## config.mk

```make
export PLATFORM = asap7
export DESIGN_NAME = code_player
export DESIGN_NICKNAME = d
export VERILOG_FILES = /design/src/rtl/code_player.sv
export SDC_FILE = /design/constraint.sdc
export NUM_CORES = 1
export LEC_CHECK = 0
export ABC_AREA = 1
export BUFFER_PORTS_ARGS = -buffer_cell BUFx2_ASAP7_75t_R
export CAP_MARGIN = 20
export CORE_MARGIN = 1
export CORE_UTILIZATION = 51
export CORNER = BC
export DETAILED_ROUTE_END_ITERATION = 16
export GPL_TIMING_DRIVEN = 0
export PLACE_DENSITY_LB_ADDON = 0.2
export SYNTH_ARGS = -nofsm -noshare
export SYNTH_HDL_FRONTEND = slang
export SYNTH_SLANG_ARGS = --single-unit
```

## constraint.sdc

```tcl
# times in ps, capacitances in fF
create_clock -name clk -period 230 [get_ports clk]
set_clock_uncertainty 20 [all_clocks]
set_input_delay 69 -clock clk [delete_from_list [all_inputs] [get_ports clk]]
set_output_delay 69 -clock clk [all_outputs]
set_load 1 [all_outputs]
```

## src/rtl/code_player.sv

```systemverilog
// code_player: plays a latched sequence of 2-bit direction symbols as timed,
// registered one-hot pulses on U/L/R/D. These pulses stand in for the
// debounced button strobes of the direction lock.
// Optional seven-segment readout of the symbol being sent: define CODE_PLAYER_SSG_EN.
module code_player #(
  parameter int unsigned CODE_LEN  = 4,
  parameter int unsigned PULSE_CYC = 4,
  parameter int unsigned GAP_CYC   = 4
) (
  input  logic                  clk,
  input  logic                  reset,
  input  logic                  start,
  input  logic                  abort,
  input  logic [2*CODE_LEN-1:0] code,
  output logic                  U,
  output logic                  L,
  output logic                  R,
  output logic                  D,
  output logic                  busy,
  output logic                  done,
  output logic [6:0]            SSG_D,
  output logic [2:0]            SSG_EN
);

  localparam int unsigned MaxCyc = (PULSE_CYC > GAP_CYC) ? PULSE_CYC : GAP_CYC;
  localparam int unsigned TimerW = (MaxCyc > 1) ? $clog2(MaxCyc) : 1;
  localparam logic [2:0]  LastIdx = 3'(CODE_LEN - 1);

  localparam logic [1:0] StIdle   = 2'd0;
  localparam logic [1:0] StPulse  = 2'd1;
  localparam logic [1:0] StGap    = 2'd2;
  localparam logic [1:0] StFinish = 2'd3;

  logic [1:0]            r_state, w_state_d;
  logic [2*CODE_LEN-1:0] r_code, w_code_d;
  logic [2:0]            r_idx, w_idx_d;
  logic [TimerW-1:0]     r_timer, w_timer_d;
  logic [3:0]            r_dir, w_dir_d;
  logic                  r_busy, r_done;
  logic [2*CODE_LEN-1:0] w_shifted;
  logic [1:0]            w_sym;

  // Next-state logic: the timer counts down from phase length minus one.
  always_comb begin
    w_state_d = r_state;
    w_code_d  = r_code;
    w_idx_d   = r_idx;
    w_timer_d = r_timer;
    unique case (r_state)
      StIdle: begin
        if (start && !abort) begin
          w_code_d  = code;
          w_idx_d   = '0;
          w_timer_d = TimerW'(PULSE_CYC - 1);
          w_state_d = StPulse;
        end
      end
      StPulse: begin
        if (abort) begin
          w_state_d = StIdle;
          w_timer_d = '0;
        end else if (r_timer == '0) begin
          w_state_d = StGap;
          w_timer_d = TimerW'(GAP_CYC - 1);
        end else begin
          w_timer_d = r_timer - TimerW'(1);
        end
      end
      StGap: begin
        if (abort) begin
          w_state_d = StIdle;
          w_timer_d = '0;
        end else if (r_timer == '0) begin
          if (r_idx == LastIdx) begin
            w_state_d = StFinish;
          end else begin
            w_idx_d   = r_idx + 3'd1;
            w_timer_d = TimerW'(PULSE_CYC - 1);
            w_state_d = StPulse;
          end
        end else begin
          w_timer_d = r_timer - TimerW'(1);
        end
      end
      default: begin
        // FINISH always returns to IDLE; abort here has the same effect.
        w_state_d = StIdle;
        w_timer_d = '0;
      end
    endcase
  end

  // Symbol about to be shown, taken from next-state so outputs line up with state.
  assign w_shifted = w_code_d >> {w_idx_d, 1'b0};
  assign w_sym     = w_shifted[1:0];

  // One-hot direction decode: bit 0=U, 1=L, 2=R, 3=D.
  always_comb begin
    w_dir_d = '0;
    if (w_state_d == StPulse) begin
      w_dir_d[w_sym] = 1'b1;
    end
  end

  // State and registered outputs.
  always_ff @(posedge clk or negedge reset) begin
    if (!reset) begin
      r_state <= StIdle;
      r_code  <= '0;
      r_idx   <= '0;
      r_timer <= '0;
      r_dir   <= '0;
      r_busy  <= 1'b0;
      r_done  <= 1'b0;
    end else begin
      r_state <= w_state_d;
      r_code  <= w_code_d;
      r_idx   <= w_idx_d;
      r_timer <= w_timer_d;
      r_dir   <= w_dir_d;
      r_busy  <= (w_state_d != StIdle);
      r_done  <= (w_state_d == StFinish);
    end
  end

  assign U      = r_dir[0];
  assign L      = r_dir[1];
  assign R      = r_dir[2];
  assign D      = r_dir[3];
  assign busy   = r_busy;
  assign done   = r_done;
  assign SSG_EN = 3'b111;

`ifdef CODE_PLAYER_SSG_EN
  localparam logic [6:0] SegU     = 7'b1000001;
  localparam logic [6:0] SegL     = 7'b1000111;
  localparam logic [6:0] SegR     = 7'b0101111;
  localparam logic [6:0] SegD     = 7'b0100001;
  localparam logic [6:0] SegBlank = 7'b1111111;

  logic [6:0] r_ssg, w_ssg_d;

  // Segment pattern for the symbol in flight; blank outside PULSE/GAP.
  always_comb begin
    w_ssg_d = SegBlank;
    if (w_state_d == StPulse || w_state_d == StGap) begin
      unique case (w_sym)
        2'b00:   w_ssg_d = SegU;
        2'b01:   w_ssg_d = SegL;
        2'b10:   w_ssg_d = SegR;
        default: w_ssg_d = SegD;
      endcase
    end
  end

  // Display register, updated on the same edge as the direction outputs.
  always_ff @(posedge clk or negedge reset) begin
    if (!reset) begin
      r_ssg <= SegBlank;
    end else begin
      r_ssg <= w_ssg_d;
    end
  end

  assign SSG_D = r_ssg;
`else
  assign SSG_D = 7'b1111111;
`endif

endmodule

```

* Word level (Yosys, flattened, before mapping)
Index checks and enable logic that the tools add are counted.
** Word-level totals
- Memory bits (read-only) :: 0
- Word-level logic and storage cells :: 50
- Memories kept :: 0
- Bits in registers :: 21
- RAM bits :: 0
- Output and inout port bits :: 16
- Input port bits :: 12
- Bits in latches :: 0
** Operators by class
- Add/subtract/negate cells :: 2
- Magnitude comparators :: 2
- Div/mod/pow operators :: 0
- Muxes and demuxes :: 24
- Shift operators :: 1
- Reduce and logical (&&, ||, !) cells :: 7
- Equality and inequality tests :: 7
- $mul :: 0
- Bitwise operators :: 0
** Operators with widths (number)
- $mux 2 :: 12
- $mux 8 :: 2
- $mux 3 :: 4
- $pmux 2 s3 :: 2
- $shr 8x4->2 :: 1
- $pmux 3 s2 :: 1
- $eq 2x1->1 const B :: 2
- $eq 2x2->1 const B :: 2
- $logic_not 2->1 :: 2
- $mux 4 :: 1
- $ne 4x4->1 const B :: 1
- $add 3x1->3 const B :: 1
- $eq 3x2->1 const B :: 1
- $lt 2x3->1 const B :: 1
- $demux 1 s2 :: 1
- $ge 2x1->1 const B :: 1
- $logic_and 1x1->1 :: 2
- $ne 2x2->1 const B :: 1
- $reduce_and 2->1 :: 1
- $reduce_bool 2->1 :: 1
- $sub 2x1->2 const B :: 1
- $logic_not 1->1 :: 1
- $mux 1 :: 1

* Longest topological paths before layout
Gate-level depths: netlist of the first run.
- Depth in word-level cells :: 11
- Gate-level depth with buffers :: 11

* Least setup slack after synthesis of the first run
OpenSTA, ideal clock, no wires.
- Path type :: input port to flip-flop
- From :: input port start
- To :: register r_dir[1]
- Stages on the path :: 11
- Path slack :: -0.5 ps
- Arrival :: 195.3 ps
- Buffers on the path :: 1
- Cells stage by stage :: INVx1 -> NOR2x2 -> OAI21x1 -> NAND2x1 -> OAI21x1 -> BUFx6f -> INVx1 -> OAI21x1 -> NOR2x1 -> OAI21x1 -> NOR3x1
** Between the ends
- Longest elaborated chain between the ends :: 9
** RTL lines
- from (decl) :: RTL line 12 : input logic start,
- $logic_and 1x1->1 * :: RTL line 51 : if (start && !abort) begin
- $mux 3 * :: RTL line 51
- $pmux 3 s2 * :: RTL line 49 : unique case (r_state)
- named net w_idx_d[1] :: RTL line 36 : logic [2:0] r_idx, w_idx_d;
- $shr 8x4->2 * :: RTL line 94 : assign w_shifted = w_code_d >> {w_idx_d, 1'b0};
- $lt 2x3->1 (implied by the code) or $ge 2x1->1 (tied branches) :: RTL line 101 : w_dir_d[w_sym] = 1'b1;
- $logic_and 1x1->1 (implied by the code) :: RTL line 101
- $mux 1 (implied by the code) :: RTL line 101
- $demux 1 s2 * :: RTL line 101
- $mux 4 * :: RTL line 100 : if (w_state_d == StPulse) begin
- named net w_dir_d[1] :: RTL line 38 : logic [3:0] r_dir, w_dir_d;
- to (signal assigned) :: RTL line 120 : r_dir <= w_dir_d;
- to (decl) :: RTL line 38
The timed path passes the listed nets; every way through them passes the cells marked *.
A chain may end at the register's enable or synchronous reset.

* Worst setup path after layout of the first run
- From :: register r_timer[1]
- To :: register r_dir[1]
** Between the ends
- Longest elaborated chain between the ends :: 10
** RTL lines
- from (decl) :: RTL line 37 : logic [TimerW-1:0] r_timer, w_timer_d;
- from (signal assigned) :: RTL line 119 : r_timer <= w_timer_d;
- $logic_not 2->1 * :: RTL line 62, 73
- $mux 3 :: RTL line 73 : end else if (r_timer == '0) begin
- $mux 3 :: RTL line 70 : if (abort) begin
- $pmux 3 s2 :: RTL line 49
- $shr 8x4->2 :: RTL line 94
- $lt 2x3->1 (implied by the code) or $ge 2x1->1 (tied branches) :: RTL line 101
- $logic_and 1x1->1 (implied by the code) :: RTL line 101
- $mux 1 (implied by the code) :: RTL line 101
- $demux 1 s2 :: RTL line 101
- $mux 4 * :: RTL line 100
- named net w_dir_d[1] :: RTL line 38
Marks and branches as above.

==> results.py, run 1 <==
metrics = {
    "status": {
        "outcome": "complete, no violations",
    },
    "worst_setup_path": {
        "worstSetupPathType": "flop to flop",
        "cp-end-kind": "flop",
        "worstSetupStartpointType": "flop",
        "cp.required_ps": 241,
        "arrival_ps": 240,
        "crit_path_max_fanout": 7,
    },
    "power_and_ir_drop": {
        "p_int_uw": 349,
        "p_leak_nw": 15.1,
        "power.density_nw_per_um2": 21800,
        "ir_drop_mv": 7.14,
        "p_comb_share_pct": 54.0,
        "p_sw_share_pct": 42.2,
        "p_clk_share_pct": 15.2,
        "p_sw_uw": 254,
        "sequentialPowerShare_pct": 30.8,
        "power_uw": 603,
    },
    "route": {
        "vias": 1446,
        "vias_per_cell": 5.13,
        "drcViolationCount": 0,
        "wirelength_um": 378,
        "drt-initial-drc-count": 1,
        "wl_per_cell_um": 1.34,
        "firstDrtPassIters": 2,
        "ant_nets": 0,
    },
    "cells_and_area": {
        "fillCellCount": 233,
        "drive_gt1_share_pct": 28.8,
        "area_growth_pct": 26.3,
        "diodes": 0,
        "finalNetCount": 249,
        "finalInstanceArea_um2": 27.6,
    },
    "sta": {
        "drv_slew": 0,
        "worst_slew_pin_slew_ps": 71.1,
        "slew_headroom_pct": 77.8,
        "fin_crit_ps": 229,
        "holdWs_ps": 18.5,
        "hold_viol_final": 0,
        "fmax_mhz": 4370,
        "rsz0062_at_grt": "true",
        "fin_setup_tns_ps": 0,
        "min_period_over_period_pct": 99.5,
        "setup_viol": 0,
    },
    "clock_tree": {
        "clock_latency_ps": 36,
        "cts_max_path_buffers": 2,
        "cts_root_buffer": "BUFx2",
        "cts.sinks": 21,
        "cts_tree": "built",
        "cts_max_level": 1,
        "path_clk_slew_ps": 28,
        "numCtsBuffers": 3,
    },
    "floorplan": {
        "die_h_um": 8.55,
        "rows": 23,
        "start_util_pct": 54.3,
        "die_area_um2": 73.1,
        "die_w_um": 8.55,
        "core_um2": 40.2,
        "ios": 28,
    },
    "global_routing": {
        "grt_max_degree": 22,
        "grt_pass1_vias": 1403,
        "grtUsageTotal_pct": 6.79,
        "grt-ovfl-total": 0,
        "grt_pass1_wl_um": 599,
    },
    "yosys": {
        "synth_fa_ha_area_share_pct": 0,
        "synth_cells": 171,
        "synth-seq-cells": 21,
        "syn_area_um2": 21.9,
        "synthXorXnorAreaFrac_pct": 0,
        "synth_comb_area_leader": "simple AND/OR/NAND/NOR gates",
        "ys_types": 24,
        "synth-simple-area-share_pct": 29.3,
        "ys_seq_area_share_pct": 36.4,
        "syn_area_per_cell_um2": 0.128,
        "synth_compound_area_share_pct": 19.0,
        "synth.yosys.warnings": 1,
    },
    "placed_design": {
        "gp_congestion": 0.535,
        "portBuffers": 17,
        "dp_hpwl_um": 302,
        "place_area_um2": 25.8,
    },
    "job": {
        "cap_violations": 0,
    },
    "worst_hold_path": {
        "hold_class": "input pin to asynchronous set/reset pin",
    },
}
[worst max-delay path, cell delays in order, from the launching register on]
cell and delay [ps]:
DFFASRHQNx1 58, NAND2x1 20, NOR2x1 19, NAND3x1 21, AOI21x1 29, OAI21x1 16
NOR2x1 11, OAI21x1 17, NOR3x1 11
[per-layer routing]
| metal | global-route usage [%] | wire length, um | vias to the layer above |
|---|---|---|---|
| M1 | - | - | 609 |
| M6 | 0 | 0 | 0 |
| M3 | 15.2 | 206 | 60 |
| M7 | 0 | 0 | - |
| M4 | 2.25 | 30 | 16 |
| M2 | 12.3 | 120 | 761 |
| M5 | 3.35 | 21 | 0 |
[layout make-up]
cell class	count	area (um2)	share of cell area [%]
plain buffers	17	1.74	6.28
clock buffers	4	0.452	1.64
inverters	35	1.66	6.02
multi-input cells	97	10.6	38.3
flip-flops and latches	21	7.96	28.8
well taps	46	1.34	4.85
tie cells	31	1.36	4.91
repair buffers	31	2.55	9.23
[power groups by stage]
stage               clock [mW]  combinational, mW  sequential, mW
floorplan                    0              0.249           0.191
global placement             0              0.281           0.193
detailed placement           0              0.285           0.193
CTS                     0.0923              0.296           0.187
global route            0.0950              0.340           0.188
finish                  0.0917              0.325           0.186
[path summary, 6_finish.rpt]
kind                            startpoint         to  slack, ps  cells past startpoint
worst max-delay path            r_timer[1]   r_dir[1]          1                      8
worst min-delay path                 reset       busy         18                      1
worst max register to register  r_timer[1]   r_dir[1]          1                      8
worst min register to register   r_code[0]  r_code[0]         20                      1
max in group asynchronous            reset  r_code[5]        155                      1
min in group clk                 r_code[0]  r_code[0]         20                      1
[synthesized netlist by cell type]
cell / count / area (um2)
AND2x4: 1 / 0.146
AND3x1: 5 / 0.437
AO21x1: 2 / 0.175
AOI21x1: 17 / 1.98
AOI22x1: 1 / 0.146
BUFx12f: 1 / 0.262
BUFx2: 11 / 0.802
BUFx3: 2 / 0.175
BUFx6f: 3 / 0.437
DFFASRHQNx1: 21 / 7.96
INVx1: 30 / 1.31
INVx2: 4 / 0.233
INVx3: 1 / 0.0729
NAND2x1: 18 / 1.57
NAND2x2: 2 / 0.292
NAND3x1: 1 / 0.160
NAND3x2: 1 / 0.292
NOR2x1: 23 / 2.01
NOR2x2: 3 / 0.437
NOR3x1: 6 / 0.962
OA21x2: 1 / 0.102
OAI21x1: 15 / 1.75
OR4x1: 1 / 0.102
TIEHIx1: 1 / 0.0437
[kinds of logic (layout without fill, tap and decap cells)]
logic type,count (synthesis),count (layout)
compound gates,36,36
buf+inv,52,87
flops,21,21
other cells,1,31
simple gates,61,61
[cells in the final DEF (no fill, tap or decap)]
cell,netlist,layout
BUFx2,11,31
TIEHIx1,1,31
INVx1,30,27
NOR2x1,23,23
DFFASRHQNx1,21,21
NAND2x1,18,18
AOI21x1,17,17
OAI21x1,15,15
BUFx3,2,13
INVx2,4,7
NOR3x1,6,6
BUFx6f,3,5
AND3x1,5,5
NOR2x2,3,3
NAND2x2,2,2
AO21x1,2,2
INVx3,1,1
NAND3x2,1,1
OR4x1,1,1
AND2x4,1,1
BUFx12f,1,1
OA21x2,1,1
NAND3x1,1,1
AOI22x1,1,1
BUFx12,0,1
BUFx4f,0,1
[through the flow]
step	std cells	util (%)	setup slack [ps]
2_1_floorplan	201	-	2.96
3_3_place_gp	264	64.1	-26.4
3_5_place_dp	264	64.1	-31.3
4_1_cts	270	65.7	-0.812
5_1_grt	282	68.7	-4.95
6_report	282	68.7	1.06
[what timing repair did]
item / CTS / global route
setup buffers: 2 / 11
cloned: 0 / 1
endpoints found under the setup margin: 4 / 4
pin swaps: 2 / 15
hold buffers: 0 / 0
resized for setup: 0 / 4
endpoints found under the hold margin: 0 / 0
[flip-flops by register name (all words and copies together) (netlist names)]
| register | cells |
|---|---|
| busy | 1 |
| r_code | 8 |
| r_dir | 4 |
| r_idx | 3 |
| r_state | 2 |
| r_timer | 2 |
| done | 1 |
No activity file was read; power rests on OpenSTA's default activity.
==> run 2, diff against run 1 <==
--- a/config.mk
+++ b/config.mk
@@ -6,12 +6,12 @@
 export NUM_CORES = 1
 export LEC_CHECK = 0
 export ABC_AREA = 1
-export BUFFER_PORTS_ARGS = -buffer_cell BUFx2_ASAP7_75t_R
 export CAP_MARGIN = 20
 export CORE_MARGIN = 1
-export CORE_UTILIZATION = 51
+export CORE_UTILIZATION = 45
 export CORNER = BC
 export DETAILED_ROUTE_END_ITERATION = 16
+export DONT_BUFFER_PORTS = 1
 export GPL_TIMING_DRIVEN = 0
 export PLACE_DENSITY_LB_ADDON = 0.2
 export SYNTH_ARGS = -nofsm -noshare
==> run 2 against run 1 <==
Core utilization fell by 12 points. Sequential share of layout area increased by 1.3 points. Total power down 1.0%. Clock-buffer cell count unchanged. Critical endpoint is now r_dir[3].
==> results.py, run 2 (synthesis results as in run 1) <==
metrics = {
    "status": {
        "outcome": "complete, no violations",
    },
    "worst_setup_path": {
        "worstSetupStartpointType": "flop",
        "crit_path_max_fanout": 5,
        "cp_cell_sequence": "BUFx6f, AND2x4, NAND2x2, BUFx6f, NAND2x1, OAI21x1, INVx2, NAND2x1, AOI21x1, NOR2x1, NOR3x1",
        "arrival_ps": 227,
        "cp-end-kind": "flop",
        "crit_family": "simple AND/OR/NAND/NOR gates",
        "r2r_end": "r_dir[3]",
        "worstSetupPathType": "flop to flop",
        "crit-reg2reg-launch": "r_state[1]",
        "slowest_stage": "DFFASRHQNx1",
        "path_buf_inv": 3,
        "max_stage_delay_ps": 46,
        "worstRegToRegCells": 11,
        "cp.required_ps": 235,
        "r2r_slack_ps": 8,
    },
    "route": {
        "drt-initial-drc-count": 14,
        "ant_nets": 0,
        "wirelength_um": 362,
        "vias": 1407,
        "firstDrtPassIters": 2,
        "drcViolationCount": 0,
        "wl_per_cell_um": 1.36,
        "vias_per_cell": 5.27,
    },
    "cells_and_area": {
        "mostFrequentLayoutCells": "TIEHIx1 (31), INVx1 (27), NOR2x1 (22)",
        "largestRegisters": "r_code x8, r_dir x4, r_idx x3",
        "diodes": 0,
        "area_growth_pct": 21.0,
        "final_common_cell": "TIEHIx1",
        "drive_gt1_share_pct": 23.5,
        "final_cells": 267,
        "finalNetCount": 230,
        "fin_util_pct": 56.7,
        "fillCellCount": 280,
        "largest_register_ffs": 8,
        "regMostFlops": "r_code",
    },
    "sta": {
        "holdWs_ps": 12.7,
        "rsz0062_at_grt": "false",
        "setup_viol": 0,
        "min_period_over_period_pct": 96.6,
        "hold_viol_final": 0,
        "fmax_mhz": 4500,
        "fin_crit_ps": 222,
        "setup_slack_ps": 7.88,
        "drv_slew": 0,
        "slew_headroom_pct": 79.0,
        "worst_slew_pin_slew_ps": 67.1,
    },
    "floorplan": {
        "rows": 25,
        "start_util_pct": 46.9,
        "die_area_um2": 80.5,
        "die_h_um": 8.97,
        "ios": 28,
        "die_w_um": 8.97,
        "core_um2": 46.7,
    },
    "clock_tree": {
        "path_clk_slew_ps": 28,
        "cts_root_buffer": "BUFx2",
        "cts_max_level": 1,
        "clock_latency_ps": 36,
        "cts.sinks": 21,
        "numCtsBuffers": 3,
        "cts_max_path_buffers": 2,
        "cts_tree": "built",
    },
    "worst_hold_path": {
        "min_from": "code[5]",
        "whs_path_depth": 2,
        "hold_end": "r_code[5]",
        "hold_class": "input pin to flop",
    },
    "power_and_ir_drop": {
        "power.density_nw_per_um2": 22600,
        "ir_drop_mv": 4.35,
        "sequentialPowerShare_pct": 30.1,
        "p_sw_share_pct": 42.3,
        "p_comb_share_pct": 54.7,
        "p_clk_share_pct": 15.2,
        "p_int_uw": 344,
        "p_sw_uw": 252,
        "p_leak_nw": 14.1,
    },
    "placed_design": {
        "dp.cells": 251,
        "dp_hpwl_um": 298,
        "gp_congestion": 0.536,
        "portBuffers": 0,
        "post-place-ws_ps": -10.4,
    },
    "global_routing": {
        "grt-ovfl-total": 0,
        "grtUsageTotal_pct": 6.19,
        "grt_max_degree": 22,
        "grt_pass1_vias": 1379,
        "grt_pass1_wl_um": 617,
    },
    "job": {
        "cap_violations": 0,
    },
}
==> run 2: routing by layer <==
layer	track usage, %	part of all wire, %	wire length, um
M2	11.6	33	119
M3	13.6	54	194
M4	1.99	7.7	28
M5	2.80	5.2	19
M6	0	0	0
M7	0	0	0
==> run 2: worst max-delay path by stage <==
| stage | startpoint | endpoint | slack (ps) | depth (start not counted) |
|---|---|---|---|---|
| 2_1_floorplan | start | r_dir[3] | 3 | 10 |
| 3_3_place_gp | start | r_dir[3] | -9 | 10 |
| 3_5_place_dp | start | r_dir[3] | -10 | 10 |
| 4_1_cts | r_state[1] | r_dir[3] | 0.2 | 9 |
| 5_1_grt | r_timer[0] | r_dir[3] | 0.6 | 11 |
| 6_report | r_state[1] | r_dir[3] | 8 | 11 |
==> run 2: final cells by class <==
type	count	area [um2]	share of cell area, %
Buffer	17	1.68	6.34
Timing Repair Buffer	12	1.21	4.57
Sequential cell	21	7.96	30.1
Tap cell	50	1.46	5.51
Clock buffer	4	0.452	1.71
Tie cell	31	1.36	5.12
Inverter	35	1.66	6.28
Multi-Input combinational cell	97	10.7	40.4
==> run 2: power by group through the flow <==
stage          sequential (mW)  clock (mW)  combinational [mW]
6_report                 0.180      0.0909               0.326
5_1_grt                  0.181      0.0973               0.341
4_1_cts                  0.181      0.0932               0.297
3_5_place_dp             0.194           0               0.269
3_3_place_gp             0.193           0               0.265
2_1_floorplan            0.191           0               0.249
==> run 2: worst register-to-register path, stage delays in order, from the launching register on <==
cell and delay (ps):
DFFASRHQNx1 46, BUFx6f 16, AND2x4 20, NAND2x2 13, BUFx6f 18, NAND2x1 10
OAI21x1 14, INVx2 9, NAND2x1 8, AOI21x1 14, NOR2x1 14, NOR3x1 11
==> run 2: stage by stage <==
stage	area, um2	power, mW	setup TNS [ps]
after floorplan	23.2	0.441	0
after global placement	24.7	0.458	-27.2
after detailed placement	24.7	0.463	-31.8
after CTS	25.5	0.571	0
after global routing	26.5	0.620	0
final	26.5	0.597	0
==> run 2: what timing repair did <==
item,CTS,global route
pin swaps,3,5
setup buffers,3,8
setup endpoints to repair,4,4
gates resized for setup,1,2
endpoints found under the hold margin,21,0
hold buffers,1,0
==> run 3, diff against run 2 <==
--- a/config.mk
+++ b/config.mk
@@ -12,7 +12,6 @@
 export CORNER = BC
 export DETAILED_ROUTE_END_ITERATION = 16
 export DONT_BUFFER_PORTS = 1
-export GPL_TIMING_DRIVEN = 0
 export PLACE_DENSITY_LB_ADDON = 0.2
 export SYNTH_ARGS = -nofsm -noshare
 export SYNTH_HDL_FRONTEND = slang
==> run 3 against run 2 <==
Core utilization fell by 0.81 points. Global-route usage up 0.15 points. Hold slack better by 0.13 ps. Total power fell by 3.3%. Sequential share of layout area up 0.44 points. Combinational power decreased by 9.5%. Non-clock buffer count shrank 2. Clock-buffer cell count stayed put. Final cell count decreased by 0.75%.
==> results.py, run 3 (synthesis results as in run 1) <==
metrics = {
    "status": {
        "outcome": "complete, no violations",
    },
    "sta": {
        "setup_slack_ps": 9.17,
        "fin_crit_ps": 221,
        "hold_viol_final": 0,
        "worst_slew_pin_slew_ps": 68.6,
        "drv_slew": 0,
        "min_period_over_period_pct": 96.0,
        "slew_headroom_pct": 78.6,
        "fmax_mhz": 4530,
        "setup_viol": 0,
    },
    "route": {
        "drt-initial-drc-count": 19,
        "drcViolationCount": 0,
        "wirelength_um": 371,
        "vias_per_cell": 5.32,
        "vias": 1409,
        "wl_per_cell_um": 1.40,
        "firstDrtPassIters": 3,
        "ant_nets": 0,
    },
    "worst_setup_path": {
        "crit_path_max_fanout": 6,
        "worstSetupPathType": "flop to flop",
        "worstSetupStartpointType": "flop",
        "slowest_stage": "DFFASRHQNx1",
        "path_buf_inv": 2,
        "cp-end-kind": "flop",
        "crit_family": "simple AND/OR/NAND/NOR gates",
        "max_stage_delay_ps": 59,
        "arrival_ps": 225,
        "cp_common_cell": "NAND2x1",
        "cp_cell_sequence": "AND2x4, NAND2x2, BUFx3, NAND2x1, OAI21x1, INVx2, NAND2x1, AOI21x1, NOR2x1, NOR3x1",
        "cp.required_ps": 235,
    },
    "global_routing": {
        "grt_pass1_vias": 1414,
        "grt_pass1_wl_um": 631,
        "grt_max_degree": 22,
        "grtUsagem4_pct": 2.26,
        "grt-ovfl-total": 0,
        "top_usage_layer": "M3",
        "grtUsageTotal_pct": 6.34,
        "m3_usage_pct": 13.6,
        "m2_usage_pct": 12.7,
    },
    "clock_tree": {
        "cts_max_path_buffers": 2,
        "numCtsBuffers": 3,
        "clock_latency_ps": 35,
        "cts_root_buffer": "BUFx2",
        "cts_max_level": 1,
        "path_clk_slew_ps": 28,
        "cts_tree": "built",
        "cts.sinks": 21,
    },
    "job": {
        "cap_violations": 0,
    },
    "floorplan": {
        "core_um2": 46.7,
        "start_util_pct": 46.9,
        "die_w_um": 8.97,
        "die_area_um2": 80.5,
        "rows": 25,
        "die_h_um": 8.97,
        "ios": 28,
    },
    "cells_and_area": {
        "finalNetCount": 228,
        "regMostFlops": "r_code",
        "mostFrequentLayoutCells": "TIEHIx1 (31), INVx1 (28), NOR2x1 (23)",
        "final_cells": 265,
        "largestRegisters": "r_code x8, r_dir x4, r_idx x3",
        "largest_register_ffs": 8,
        "drive_gt1_share_pct": 21.4,
        "area_growth_pct": 19.3,
        "diodes": 0,
        "final_common_cell": "TIEHIx1",
    },
    "placed_design": {
        "gp_congestion": 0.534,
        "portBuffers": 0,
        "dp_hpwl_um": 317,
        "dp.cells": 256,
        "post-place-ws_ps": -2.02,
    },
    "power_and_ir_drop": {
        "p_leak_nw": 13.5,
        "ir_drop_mv": 3.32,
        "power.density_nw_per_um2": 22100,
    },
    "worst_hold_path": {
        "hold_class": "input pin to flop",
    },
}
[run 3: layer usage]
metal / share of wire, % / wire, um
M2: 34 / 126
M3: 53 / 198
M4: 8.1 / 30
M5: 4.3 / 16
M6: 0 / 0
M7: 0 / 0
[run 3: layout make-up]
class                      instances  area [um2]
fill                             257        20.6
multi-input combinational         97        10.6
sequential                        21        7.96
timing repair buffer              27        2.64
inverter                          35        1.65
tap                               50        1.46
tie                               31        1.36
clock buffer                       4       0.452
[run 3: path summary, 6_finish.rpt]
kind                             from         end  slack (ps)  cells past startpoint
setup reg to reg           r_state[1]    r_dir[3]           9                     10
hold reg to reg             r_code[1]   r_code[1]          20                      1
setup / recovery           r_state[1]    r_dir[3]           9                     10
hold / removal                code[5]   r_code[5]          13                      2
max in group asynchronous       reset   r_code[1]         155                      1
min in group asynchronous       reset  r_state[1]          19                      1
[run 3: where the power goes]
group,switching [mW],internal [mW],total [mW]
clock,0.0433,0.0472,0.0905
sequential,0.0262,0.165,0.191
combinational,0.176,0.119,0.295
total,0.246,0.331,0.577
[run 3: through the flow]
step	TNS (ps)	util, %	power, mW	hold slack [ps]	area [um2]
final	0	55.9	0.577	12.8	26.1
after detailed placement	-2.22	54.0	0.478	21.0	25.2
after global routing	-0.00799	55.9	0.599	11.3	26.1
after global placement	0	54.0	0.475	20.2	25.2
after floorplan	0	-	0.441	18.5	23.2
after CTS	0	55.2	0.570	12.2	25.7
[run 3: repair_timing]
item | in CTS | in global routing
resized for setup | 0 | 0
endpoints found under the setup margin | 0 | 4
endpoints found under the hold margin | 21 | 0
setup buffers | 0 | 4
hold buffers | 1 | 0
